### src/rtl/wb_pkg.sv
// Shared encodings for the writeback path: writeback-mux selects and
// register-file write-port arbiter states.
package wb_pkg;

  localparam int WB_REGW = 5;

  typedef enum logic [1:0] {
    WB_MEM = 2'd0,
    WB_ALU = 2'd1,
    WB_PC4 = 2'd2
  } wb_sel_t;

  typedef enum logic [1:0] {
    ARB_EMPTY   = 2'd0,
    ARB_PENDING = 2'd1,
    ARB_FORCE   = 2'd2
  } arb_state_t;

endpackage

### src/rtl/wb_hold_reg.sv
// One-entry holding register for a long-latency result (rd + data).
// clear wins over load; both are cleared by the synchronous reset.
module wb_hold_reg #(
  parameter int DATAW = 32,
  parameter int REGW  = 5
) (
  input  logic             clk,
  input  logic             rst,
  input  logic             load,
  input  logic             clear,
  input  logic [REGW-1:0]  load_rd,
  input  logic [DATAW-1:0] load_data,
  output logic             valid,
  output logic [REGW-1:0]  rd,
  output logic [DATAW-1:0] data
);

  always_ff @(posedge clk) begin
    if (rst || clear) begin
      valid <= 1'b0;
      rd    <= '0;
      data  <= '0;
    end else if (load) begin
      valid <= 1'b1;
      rd    <= load_rd;
      data  <= load_data;
    end
  end

endmodule

### src/rtl/wb_port_arbiter.sv
// Arbitrates the single register-file write port between the WB stage and a
// long-latency unit. Define WB_LL_BYPASS_EN to let LL results skip the buffer
// when the port is idle.
//
// state       | meaning
// ARB_EMPTY   | buffer free, LL accepted, pipeline has the port
// ARB_PENDING | LL result buffered, waiting for a free port cycle
// ARB_FORCE   | buffered result starved, written now, pipeline stalled
module wb_port_arbiter
  import wb_pkg::*;
#(
  parameter int DATAW    = 32,
  parameter int REGW     = WB_REGW,
  parameter int MAX_WAIT = 4
) (
  input  logic             clk,
  input  logic             rst,
  input  logic             pipe_we,
  input  logic [REGW-1:0]  pipe_rd,
  input  logic [DATAW-1:0] pipe_data,
  output logic             pipe_stall,
  input  logic             ll_valid,
  input  logic [REGW-1:0]  ll_rd,
  input  logic [DATAW-1:0] ll_data,
  output logic             ll_ready,
  output logic             rf_we,
  output logic [REGW-1:0]  rf_waddr,
  output logic [DATAW-1:0] rf_wdata,
  output logic             pend_valid,
  output logic [REGW-1:0]  pend_rd
);

  localparam int CNTW = $clog2(MAX_WAIT + 1);

  arb_state_t state_q, state_d;
  logic [CNTW-1:0] cnt_q, cnt_d;

  logic pipe_wants, ll_keep;
  logic grant_pipe, grant_buf, grant_ll;
  logic hold_load, hold_clear;
  logic [REGW-1:0]  hold_rd;
  logic [DATAW-1:0] hold_data;

  assign pipe_wants = pipe_we & (pipe_rd != '0);
  assign ll_ready   = (state_q == ARB_EMPTY) & ~rst;
  // x0 results are accepted but never stored or written
  assign ll_keep    = ll_valid & ll_ready & (ll_rd != '0);

  always_comb begin
    state_d    = state_q;
    cnt_d      = cnt_q;
    grant_pipe = 1'b0;
    grant_buf  = 1'b0;
    grant_ll   = 1'b0;
    hold_load  = 1'b0;
    hold_clear = 1'b0;
    pipe_stall = 1'b0;
    case (state_q)
      ARB_EMPTY: begin
        cnt_d      = '0;
        grant_pipe = pipe_wants;
`ifdef WB_LL_BYPASS_EN
        if (ll_keep && !pipe_wants) begin
          grant_ll = 1'b1;
        end else if (ll_keep) begin
          hold_load = 1'b1;
          state_d   = ARB_PENDING;
        end
`else
        if (ll_keep) begin
          hold_load = 1'b1;
          state_d   = ARB_PENDING;
        end
`endif
      end
      ARB_PENDING: begin
        if (pipe_wants) begin
          grant_pipe = 1'b1;
          if (cnt_q != CNTW'(MAX_WAIT)) cnt_d = cnt_q + CNTW'(1);
          if (cnt_d == CNTW'(MAX_WAIT)) state_d = ARB_FORCE;
        end else begin
          grant_buf  = 1'b1;
          hold_clear = 1'b1;
          cnt_d      = '0;
          state_d    = ARB_EMPTY;
        end
      end
      ARB_FORCE: begin
        grant_buf  = 1'b1;
        hold_clear = 1'b1;
        pipe_stall = pipe_wants;
        cnt_d      = '0;
        state_d    = ARB_EMPTY;
      end
      default: begin
        cnt_d   = '0;
        state_d = ARB_EMPTY;
      end
    endcase
    if (rst) pipe_stall = 1'b0;
  end

  always_ff @(posedge clk) begin
    if (rst) begin
      state_q  <= ARB_EMPTY;
      cnt_q    <= '0;
      rf_we    <= 1'b0;
      rf_waddr <= '0;
      rf_wdata <= '0;
    end else begin
      state_q <= state_d;
      cnt_q   <= cnt_d;
      rf_we   <= grant_pipe | grant_buf | grant_ll;
      if (grant_pipe) begin
        rf_waddr <= pipe_rd;
        rf_wdata <= pipe_data;
      end else if (grant_buf) begin
        rf_waddr <= hold_rd;
        rf_wdata <= hold_data;
      end else if (grant_ll) begin
        rf_waddr <= ll_rd;
        rf_wdata <= ll_data;
      end else begin
        rf_waddr <= '0;
        rf_wdata <= '0;
      end
    end
  end

  wb_hold_reg #(
    .DATAW(DATAW),
    .REGW (REGW)
  ) u_hold (
    .clk      (clk),
    .rst      (rst),
    .load     (hold_load),
    .clear    (hold_clear),
    .load_rd  (ll_rd),
    .load_data(ll_data),
    .valid    (pend_valid),
    .rd       (hold_rd),
    .data     (hold_data)
  );

  assign pend_rd = hold_rd;

endmodule

### config.mk
export PLATFORM = ihp-sg13g2
export DESIGN_NAME = wb_port_arbiter
export DESIGN_NICKNAME = d
export VERILOG_FILES = /design/src/rtl/wb_pkg.sv /design/src/rtl/wb_hold_reg.sv /design/src/rtl/wb_port_arbiter.sv
export SDC_FILE = /design/constraint.sdc
export NUM_CORES = 1
export LEC_CHECK = 0
export BUFFER_PORTS_ARGS = -buffer_cell sg13g2_buf_4
export CAP_MARGIN = 20
export CORE_ASPECT_RATIO = 0.6
export CORE_MARGIN = 17
export CORE_UTILIZATION = 57
export CTS_BUF_LIST = sg13g2_buf_2 sg13g2_buf_4 sg13g2_buf_8
export DETAILED_ROUTE_END_ITERATION = 12
export PLACE_DENSITY = 0.89
export SYNTH_ARGS = -nofsm -noshare
export SYNTH_HDL_FRONTEND = slang
export SYNTH_SLANG_ARGS = --single-unit
export TNS_END_PERCENT = 10
### constraint.sdc
create_clock -name clk -period 2.2 [get_ports clk]
set_clock_uncertainty 0.15 [all_clocks]
set_input_delay 0.55 -clock clk [delete_from_list [all_inputs] [get_ports clk]]
set_output_delay 0.55 -clock clk [all_outputs]
set_load 0.005 [all_outputs]
==> results.yml, run 1 <==
global_routing:
  grt_max_degree: 17
  groute.usage.overall: 0.105
  grt_busiest_layer: "Metal2"
  global_route_total_overflow: 0
  groute.layer.metal2.usage: 0.260
  global_route.usage.metal4: 0.00293
  global_route_wire_length_before_repair_mm: 24.2
  metal3_resource_use_gr: 0.169
  via_count_of_the_first_global_routing_pass: 3532
  number_of_antenna_violations_at_the_first_check_in_global_routing: 0
placed_design:
  dp_cells: 590
  globalplace.congestion: 0.560
  io_buffer_count: 123
  hpwlAfterDp_mm: 12.4
timing:
  max_slew.worst_pin.slew_ps: 426
  max_freq_mhz: 534
  hold_ws_ps: 148
  timing.max_slew.rel_slack: 0.830
  rsz_0062_raised_after_global_routing: "false"
  finalCritPeriodShare: 0.851
  drv_slew: 0
  number_of_hold_slack_violations_in_the_final_timing_report: 0
  max_fanout_violation_count: 1
  final_period_minus_worst_setup_slack_ps: 1870
  finalSetupViolCount: 0
  final.setup.tns_ps: 0
floorplanning:
  initial_utilization: 0.606
  floorplan.rows: 21
  die_area_sq_mm: 0.0205
  die_x_extent_um: 174
  floorplan.io_pins: 124
  die_h_um: 118
  nWellTaps: 0
  core_region_area_sq_mm: 0.0110
critical_path:
  critPathCaptureType: "output pin"
  cp_max_fo: 2
  worstSetupStartpointType: "input port"
  worst-r2r-setup-slack_ps: 690
  worstPathArrival_ps: 1170
  worst-endpoint-required_ps: 1500
  path_class: "in2out"
  critPathLaunch: "pipe_rd[0]"
  worst_r2r_startpoint: "state_q[0]"
synth:
  commonest_cells_post_synth: "sg13g2_dfrbpq_1 (81), sg13g2_o21ai_1 (78), sg13g2_nand3_1 (70)"
  synth.most_common_cell: "sg13g2_dfrbpq_1"
  synth_sequential_area_ratio: 0.593
  yosys_top_cell_by_area: "sg13g2_dfrbpq_1"
  syn_area_per_cell_sq_um: 17.8
  synth_flop_cell: "sg13g2_dfrbpq_1"
  yosys.area.top_type_share: 0.593
  syn_area_sq_mm: 0.00669
  synth_top_cells_by_area: "sg13g2_dfrbpq_1 (59%), sg13g2_o21ai_1 (11%), sg13g2_nand3_1 (9.5%)"
  yosys_warnings: 1
  synth.lib_cells_used.distinct: 22
  ffs_latches_synth: 81
  post_synth_inst_count: 376
hold_path:
  hp-start: "u_hold.data[13]"
  timing.hold.worst.class: "reg2reg"
routing:
  drt_drc_violations_left: 0
  drt_first_pass_iters: 4
  dr_total_vias: 3429
  antenna_violating_nets_post_route: 0
  post_drt_wl_per_cell_um: 25.0
  drt_iter0_drc: 221
  avgViaCountPerCell: 5.51
  postRouteWirelength_mm: 15.5
power:
  net_switching_fraction_of_the_power: 0.166
  seqPwrFrac: 0.625
  maximum_resistive_drop_on_vdd_mv: 4.56
  power.leakage_nw: 184
  share_comb_of_total_power: 0.079
  power_density_normalized_to_cell_area_mw_per_mm2: 356
  post-layout-total-power_mw: 3.34
  netSwitchingPower_mw: 0.553
  power_report.internal_total_mw: 2.79
  clockPowerShare: 0.296
run_status:
  run_status: "complete, but fails checks"
  violations: "fanout limit"
run:
  max_cap_viol_count: 0
clock_tree:
  cts.root.buffer_cell: "sg13g2_buf_8"
  numClockSinks: 81
  htree_levels: 4
  cts.hold.buffers_added: 0
  tritoncts.num_buffers: 17
  cts_tree: "done"
  clk_path_buf_depth: 2
  cts-resized-gates: 0
  post-cts-setup-buffers: 0
  clk-insertion-delay-late_ps: 230
  clkTransAtPathRegs_ps: 30
final_layout:
  num_antenna_cells: 0
  finish.cell_count_without_fillers: 622
  finalNetCount: 687
  drive_gt1_frac: 0.236
  layout_overhead_on_the_synthesized_area_pct: 40.3
[through the flow]
| stage | instance area [sq um] | worst slack (ps) | util |
|---|---|---|---|
| 6_report | 9390 | 328 | 0.850 |
| 5_1_grt | 9390 | 287 | 0.850 |
| 4_1_cts | 9390 | 324 | 0.850 |
| 3_5_place_dp | 8910 | 326 | 0.806 |
| 3_3_place_gp | 8910 | 355 | 0.806 |
| 2_1_floorplan | 7270 | 465 | - |
[final cells by class]
cell class / instances / area [sq um]
Sequential cell: 81 / 3970
Timing Repair Buffer: 165 / 2110
Multi-Input combinational cell: 221 / 2010
Fill cell: 387 / 1660
Tie cell: 81 / 588
Clock buffer: 17 / 401
Inverter: 42 / 229
Clock inverter: 15 / 81.6
[flip-flops by register name, summed over array words and instances (netlist names)]
signal and cells:
u_hold.rd 5, state_q 2, rf_we 1, rf_wdata 32
cnt_q 3, u_hold.valid 1, u_hold.data 32, rf_waddr 5
[critical path, cell delays in order]
cell	delay (ps)
sg13g2_buf_4	70
sg13g2_nor2_1	50
sg13g2_a21oi_1	120
sg13g2_inv_1	60
sg13g2_nor3_1	180
sg13g2_buf_4	150
[worst paths after layout]
kind | depth (start not counted) | to
setup / recovery | 6 | pipe_stall
hold / removal | 2 | rf_wdata[13]
setup reg to reg | 5 | rf_wdata[0]
hold reg to reg | 2 | rf_wdata[13]
[cell usage in the layout (no fill, tap or decap), drive strengths merged, types with 4 or more instances in the layout]
master  instances
a21oi          41
buf           182
dfrbpq         81
inv            57
nand2          10
nand2b          4
nand3          70
nor2            5
nor3            5
o21ai          78
tiehi          81
[logic make-up after synthesis]
family	share of synthesized area
other	0.00108
flip-flops	0.593
buffers and inverters	0.106
AO/OA/AOI/OAI	0.161
XOR/XNOR	0.00217
AND/OR/NAND/NOR	0.137
[power by group through the flow]
stage	Combinational (mW)	Clock (mW)	Sequential, mW
floorplan	0.118	0	2.10
CTS	0.259	0.996	2.09
global placement	0.250	0	2.10
detailed placement	0.256	0	2.11
global route	0.288	1.06	2.09
finish	0.263	0.987	2.09
[routing by layer]
layer | part of all wire | wire [um] | up-vias
Metal5 | 0.0012 | 18 | -
Metal3 | 0.46 | 7100 | 134
Metal1 | - | - | 1744
Metal4 | 0.042 | 649 | 6
Metal2 | 0.50 | 7760 | 1545
Note: power is estimated with default switching activity, not from simulation.
==> run 2, diff against run 1 <==
Settings changed: CELL_PAD_IN_SITES_DETAIL_PLACEMENT set to 0, CELL_PAD_IN_SITES_GLOBAL_PLACEMENT set to 2, CORE_UTILIZATION 57 to 37, PLACE_DENSITY 0.89 to unset, PLACE_DENSITY_LB_ADDON set to 0.1.
==> results.yml, run 2 (synthesis gave the netlist of run 1 again) <==
run_status:
  run_status: "complete, but fails checks"
  violations: "fanout limit"
clock_tree:
  clk_path_buf_depth: 2
  post-cts-setup-buffers: 0
  htree_levels: 4
  clk-insertion-delay-late_ps: 230
  cts.hold.buffers_added: 0
  numClockSinks: 81
  tritoncts.num_buffers: 17
  cts_tree: "done"
  cts.root.buffer_cell: "sg13g2_buf_8"
  cts-resized-gates: 0
  clkTransAtPathRegs_ps: 30
critical_path:
  worst-endpoint-required_ps: 1500
  cp_max_fo: 4
  worst-r2r-setup-slack_ps: 710
  worst-r2r-cell-count: 5
  worstSetupStartpointType: "input port"
  crit_path_frequent_cell: "sg13g2_buf_4"
  crit_chain: "buf_4 > nor2_1 > a21oi_1 > inv_1 > nor3_1 > buf_4"
  worstPathArrival_ps: 1120
  critPathCaptureType: "output pin"
  buf_inv_stages_crit_path: 3
  worst_r2r_startpoint: "state_q[1]"
  critical-path-slowest-cell: "sg13g2_a21oi_1"
  worst_path_dominant_cell_family: "buffers and inverters"
  cpPeakStageDelay_ps: 160
  destination_of_the_worst_register_to_register_timing_path: "rf_wdata[15]"
  path_class: "in2out"
floorplanning:
  core_region_area_sq_mm: 0.0177
  nWellTaps: 0
  die_area_sq_mm: 0.0287
  initial_utilization: 0.378
  floorplan.io_pins: 124
  die_h_um: 138
  floorplan.rows: 27
  die_x_extent_um: 208
timing:
  final.setup.tns_ps: 0
  number_of_hold_slack_violations_in_the_final_timing_report: 0
  hold_ws_ps: 145
  max_fanout_violation_count: 1
  timing.max_slew.rel_slack: 0.854
  finalCritPeriodShare: 0.828
  max_slew.worst_pin.slew_ps: 366
  final_period_minus_worst_setup_slack_ps: 1820
  rsz_0062_raised_after_global_routing: "false"
  finalSetupViolCount: 0
  drv_slew: 0
  max_freq_mhz: 549
final_layout:
  final_common_cell: "sg13g2_buf_4"
  final_core_utilization: 0.533
  num_antenna_cells: 0
  final.fill_count: 1023
  drive_gt1_frac: 0.236
  finalNetCount: 692
  registers_with_the_highest_flip_flop_counts: "rf_wdata: 32 flops, u_hold.data: 32 flops"
  layout_overhead_on_the_synthesized_area_pct: 40.8
  layout_common_cells: "sg13g2_buf_4 (123), sg13g2_dfrbpq_1 (81), sg13g2_tiehi (81), sg13g2_o21ai_1 (78), sg13g2_nand3_1 (70)"
power:
  seqPwrFrac: 0.626
  clockPowerShare: 0.296
  share_comb_of_total_power: 0.078
  power.leakage_nw: 573
  power_report.internal_total_mw: 2.79
  power_density_normalized_to_cell_area_mw_per_mm2: 354
  maximum_resistive_drop_on_vdd_mv: 6.32
  net_switching_fraction_of_the_power: 0.164
  netSwitchingPower_mw: 0.548
global_routing:
  grt_max_degree: 17
  via_count_of_the_first_global_routing_pass: 3580
  number_of_antenna_violations_at_the_first_check_in_global_routing: 0
  groute.usage.overall: 0.0755
  global_route_total_overflow: 0
  global_route_wire_length_before_repair_mm: 24.3
routing:
  dr_total_vias: 3204
  drt_drc_violations_left: 0
  drt_iter0_drc: 135
  wl_metal4_um: 78
  metal3WireLength_mm: 7.69
  top_layer: "Metal4"
  antenna_violating_nets_post_route: 0
  drt_first_pass_iters: 4
  post_drt_wl_per_cell_um: 25.2
  avgViaCountPerCell: 5.11
  drt-metal2-wl_mm: 8.01
  postRouteWirelength_mm: 15.8
hold_path:
  worst_hold_path.endpoint: "rf_wdata[18]"
  hp-start: "u_hold.data[18]"
  worst_hold_path.num_cells: 2
  timing.hold.worst.class: "reg2reg"
placed_design:
  io_buffer_count: 123
  hpwlAfterDp_mm: 12.9
  globalplace.congestion: 0.496
run:
  max_cap_viol_count: 0
==> run 2: final cells by class <==
class	instances	area (sq um)	area share
clock buffers	17	401	0.0425
tie cells	81	588	0.0624
repair buffers	170	2150	0.228
inverters	42	229	0.0243
flip-flops and latches	81	3970	0.421
clock inverters	15	81.6	0.00866
multi-input cells	221	2010	0.213
==> run 2: power groups by stage <==
stage               sequential [mW]  combinational, mW  clock [mW]
finish                         2.09              0.261       0.986
global route                   2.09              0.293        1.07
CTS                            2.09              0.264        1.01
detailed placement             2.11              0.263           0
global placement               2.10              0.261           0
floorplan                      2.10              0.118           0
==> run 2: worst register-to-register path: cells and delay by family, from the launching register on <==
kind            cells  stage delay, ps
simple gates        2             440
compound gates      1              60
flops               1             240
buf+inv             2             480
==> run 2: how the worst max path moves through the flow <==
stage                from      endpoint  slack (ps)  depth (start not counted)
2_1_floorplan  pipe_rd[0]    pipe_stall         460                          6
3_3_place_gp   pipe_rd[0]  rf_wdata[14]         330                          8
3_5_place_dp   pipe_rd[0]  rf_wdata[15]         260                          8
4_1_cts        pipe_rd[0]    pipe_stall         390                          6
5_1_grt        pipe_rd[0]    pipe_stall         290                          6
6_report       pipe_rd[0]    pipe_stall         380                          6
==> run 2: per-layer routing <==
| layer | GRT usage | vias up |
|---|---|---|
| Metal1 | - | 1750 |
| Metal2 | 0.169 | 1433 |
| Metal3 | 0.136 | 21 |
| Metal4 | 0 | 0 |
| Metal5 | 0 | - |
==> run 2: per-stage QoR <==
step                      setup WS (ps)  cells  area [sq um]  power [mW]
final                               379    627          9430        3.33
after global routing                291    627          9430        3.46
after CTS                           392    627          9430        3.36
after detailed placement            258    595          8940        2.37
after global placement              334    595          8940        2.36
after floorplan                     465    456          7270        2.22
==> run 3, diff against run 2 <==
Settings changed: CORE_UTILIZATION 37 to 34.
Clock period 2.2 ns to 1.8 ns, I/O delays scaled along.
==> results.yml, run 3 (synthesis gave the netlist of run 1 again) <==
run_status:
  run_status: "complete, but fails checks"
  violations: "fanout limit"
routing:
  drt_first_pass_iters: 4
  drt_drc_violations_left: 0
  post_drt_wl_per_cell_um: 25.0
  drt_iter0_drc: 143
  antenna_violating_nets_post_route: 0
  avgViaCountPerCell: 4.93
  postRouteWirelength_mm: 15.7
  dr_total_vias: 3095
critical_path:
  worst_r2r_startpoint: "state_q[1]"
  cp_max_fo: 2
  critical-path-slowest-cell: "sg13g2_nor3_1"
  cpPeakStageDelay_ps: 190
  worst-endpoint-required_ps: 1200
  worst_path_dominant_cell_family: "buffers and inverters"
  worstSetupStartpointType: "input port"
  critPathLaunch: "pipe_rd[0]"
  path_class: "in2out"
  worstPathArrival_ps: 1050
  crit_path_frequent_cell: "sg13g2_buf_4"
  crit_chain: "buf_4 > nor2_1 > a21oi_1 > inv_1 > nor3_1 > buf_4"
  buf_inv_stages_crit_path: 3
  critPathCaptureType: "output pin"
power:
  share_comb_of_total_power: 0.078
  maximum_resistive_drop_on_vdd_mv: 5.03
  clockPowerShare: 0.298
  power.leakage_nw: 655
  power_density_normalized_to_cell_area_mw_per_mm2: 432
  power_report.internal_total_mw: 3.41
  seqPwrFrac: 0.623
  netSwitchingPower_mw: 0.682
  net_switching_fraction_of_the_power: 0.167
placed_design:
  hpwlAfterDp_mm: 12.8
  globalplace.congestion: 0.490
  io_buffer_count: 123
floorplanning:
  core_region_area_sq_mm: 0.0191
  die_area_sq_mm: 0.0307
  die_x_extent_um: 215
  initial_utilization: 0.350
  floorplan.rows: 28
  nWellTaps: 0
  floorplan.io_pins: 124
  die_h_um: 143
final_layout:
  final_core_utilization: 0.496
  layout_overhead_on_the_synthesized_area_pct: 41.4
  layout_common_cells: "sg13g2_buf_4 (125), sg13g2_dfrbpq_1 (81), sg13g2_tiehi (81), sg13g2_o21ai_1 (78), sg13g2_nand3_1 (70)"
  registers_with_the_highest_flip_flop_counts: "rf_wdata: 32 flops, u_hold.data: 32 flops"
  final_common_cell: "sg13g2_buf_4"
  drive_gt1_frac: 0.244
  finalNetCount: 693
  num_antenna_cells: 0
clock_tree:
  clkTransAtPathRegs_ps: 30
  cts_tree: "done"
  tritoncts.num_buffers: 17
  htree_levels: 4
  cts.root.buffer_cell: "sg13g2_buf_8"
  post-cts-setup-buffers: 0
  numClockSinks: 81
  clk-insertion-delay-late_ps: 230
  clk_path_buf_depth: 2
  cts-resized-gates: 0
  cts.hold.buffers_added: 0
global_routing:
  grt_max_degree: 17
  via_count_of_the_first_global_routing_pass: 3391
  global_route_total_overflow: 0
  groute.usage.overall: 0.0707
  number_of_antenna_violations_at_the_first_check_in_global_routing: 0
  global_route_wire_length_before_repair_mm: 23.9
hold_path:
  timing.hold.worst.class: "reg2reg"
  hp-start: "u_hold.data[15]"
timing:
  final_period_minus_worst_setup_slack_ps: 1650
  max_slew.worst_pin.slew_ps: 216
  max_fanout_violation_count: 1
  rsz_0062_raised_after_global_routing: "false"
  final.setup.tns_ps: 0
  max_freq_mhz: 605
  number_of_hold_slack_violations_in_the_final_timing_report: 0
  finalSetupViolCount: 0
  drv_slew: 0
  finalCritPeriodShare: 0.919
  timing.max_slew.rel_slack: 0.914
run:
  max_cap_viol_count: 0
[run 3: changes by cell type in the layout (fill, tap and decap cells not counted), sizes merged]
| cell | delta |
|---|---|
| buf | +1 |
[run 3: tightest hold or removal path, delay by kind of cell (launching register included)]
| family | cells | cell delay (ps) |
|---|---|---|
| flops | 1 | 180 |
| compound gates | 1 | 50 |
| buf+inv | 1 | 30 |
[run 3: metrics by stage]
stage	hold slack (ps)	setup WS, ps	power, mW	instances	area (sq um)
2_1_floorplan	125	265	2.71	456	7270
3_3_place_gp	136	107	2.89	596	8980
3_5_place_dp	136	102	2.90	596	8980
4_1_cts	145	98.7	4.13	628	9470
5_1_grt	149	39.1	4.25	628	9470
6_report	144	146	4.09	628	9470
[run 3: cell type report]
cell class	count	area (sq um)
repair buffers	171	2190
clock buffers	17	401
multi-input cells	221	2010
inverters	42	229
flip-flops and latches	81	3970
fillers	1150	9630
clock inverters	15	81.6
tie cells	81	588
[run 3: path summary, 6_finish.rpt]
kind,to,slack (ps),cells after the start
max reg2reg,u_hold.data[11],430,6
max,pipe_stall,150,6
min reg2reg,rf_wdata[15],140,2
min,rf_wdata[15],140,2
[run 3: power by group through the flow]
stage | Sequential, mW | Clock, mW | Combinational, mW
floorplan | 2.57 | 0 | 0.144
CTS | 2.55 | 1.26 | 0.324
finish | 2.55 | 1.22 | 0.320
global placement | 2.57 | 0 | 0.322
global route | 2.55 | 1.33 | 0.358
detailed placement | 2.57 | 0 | 0.323
[run 3: per-layer routing]
layer   wire length [um]  global-route usage  up-vias  part of all wire
Metal2              8610               0.175     1333              0.55
Metal3              7030               0.115       12              0.45
Metal4                48                   0        0            0.0031
Metal5                 0                   0        -                 0
Metal1                 -                   -     1750                 -
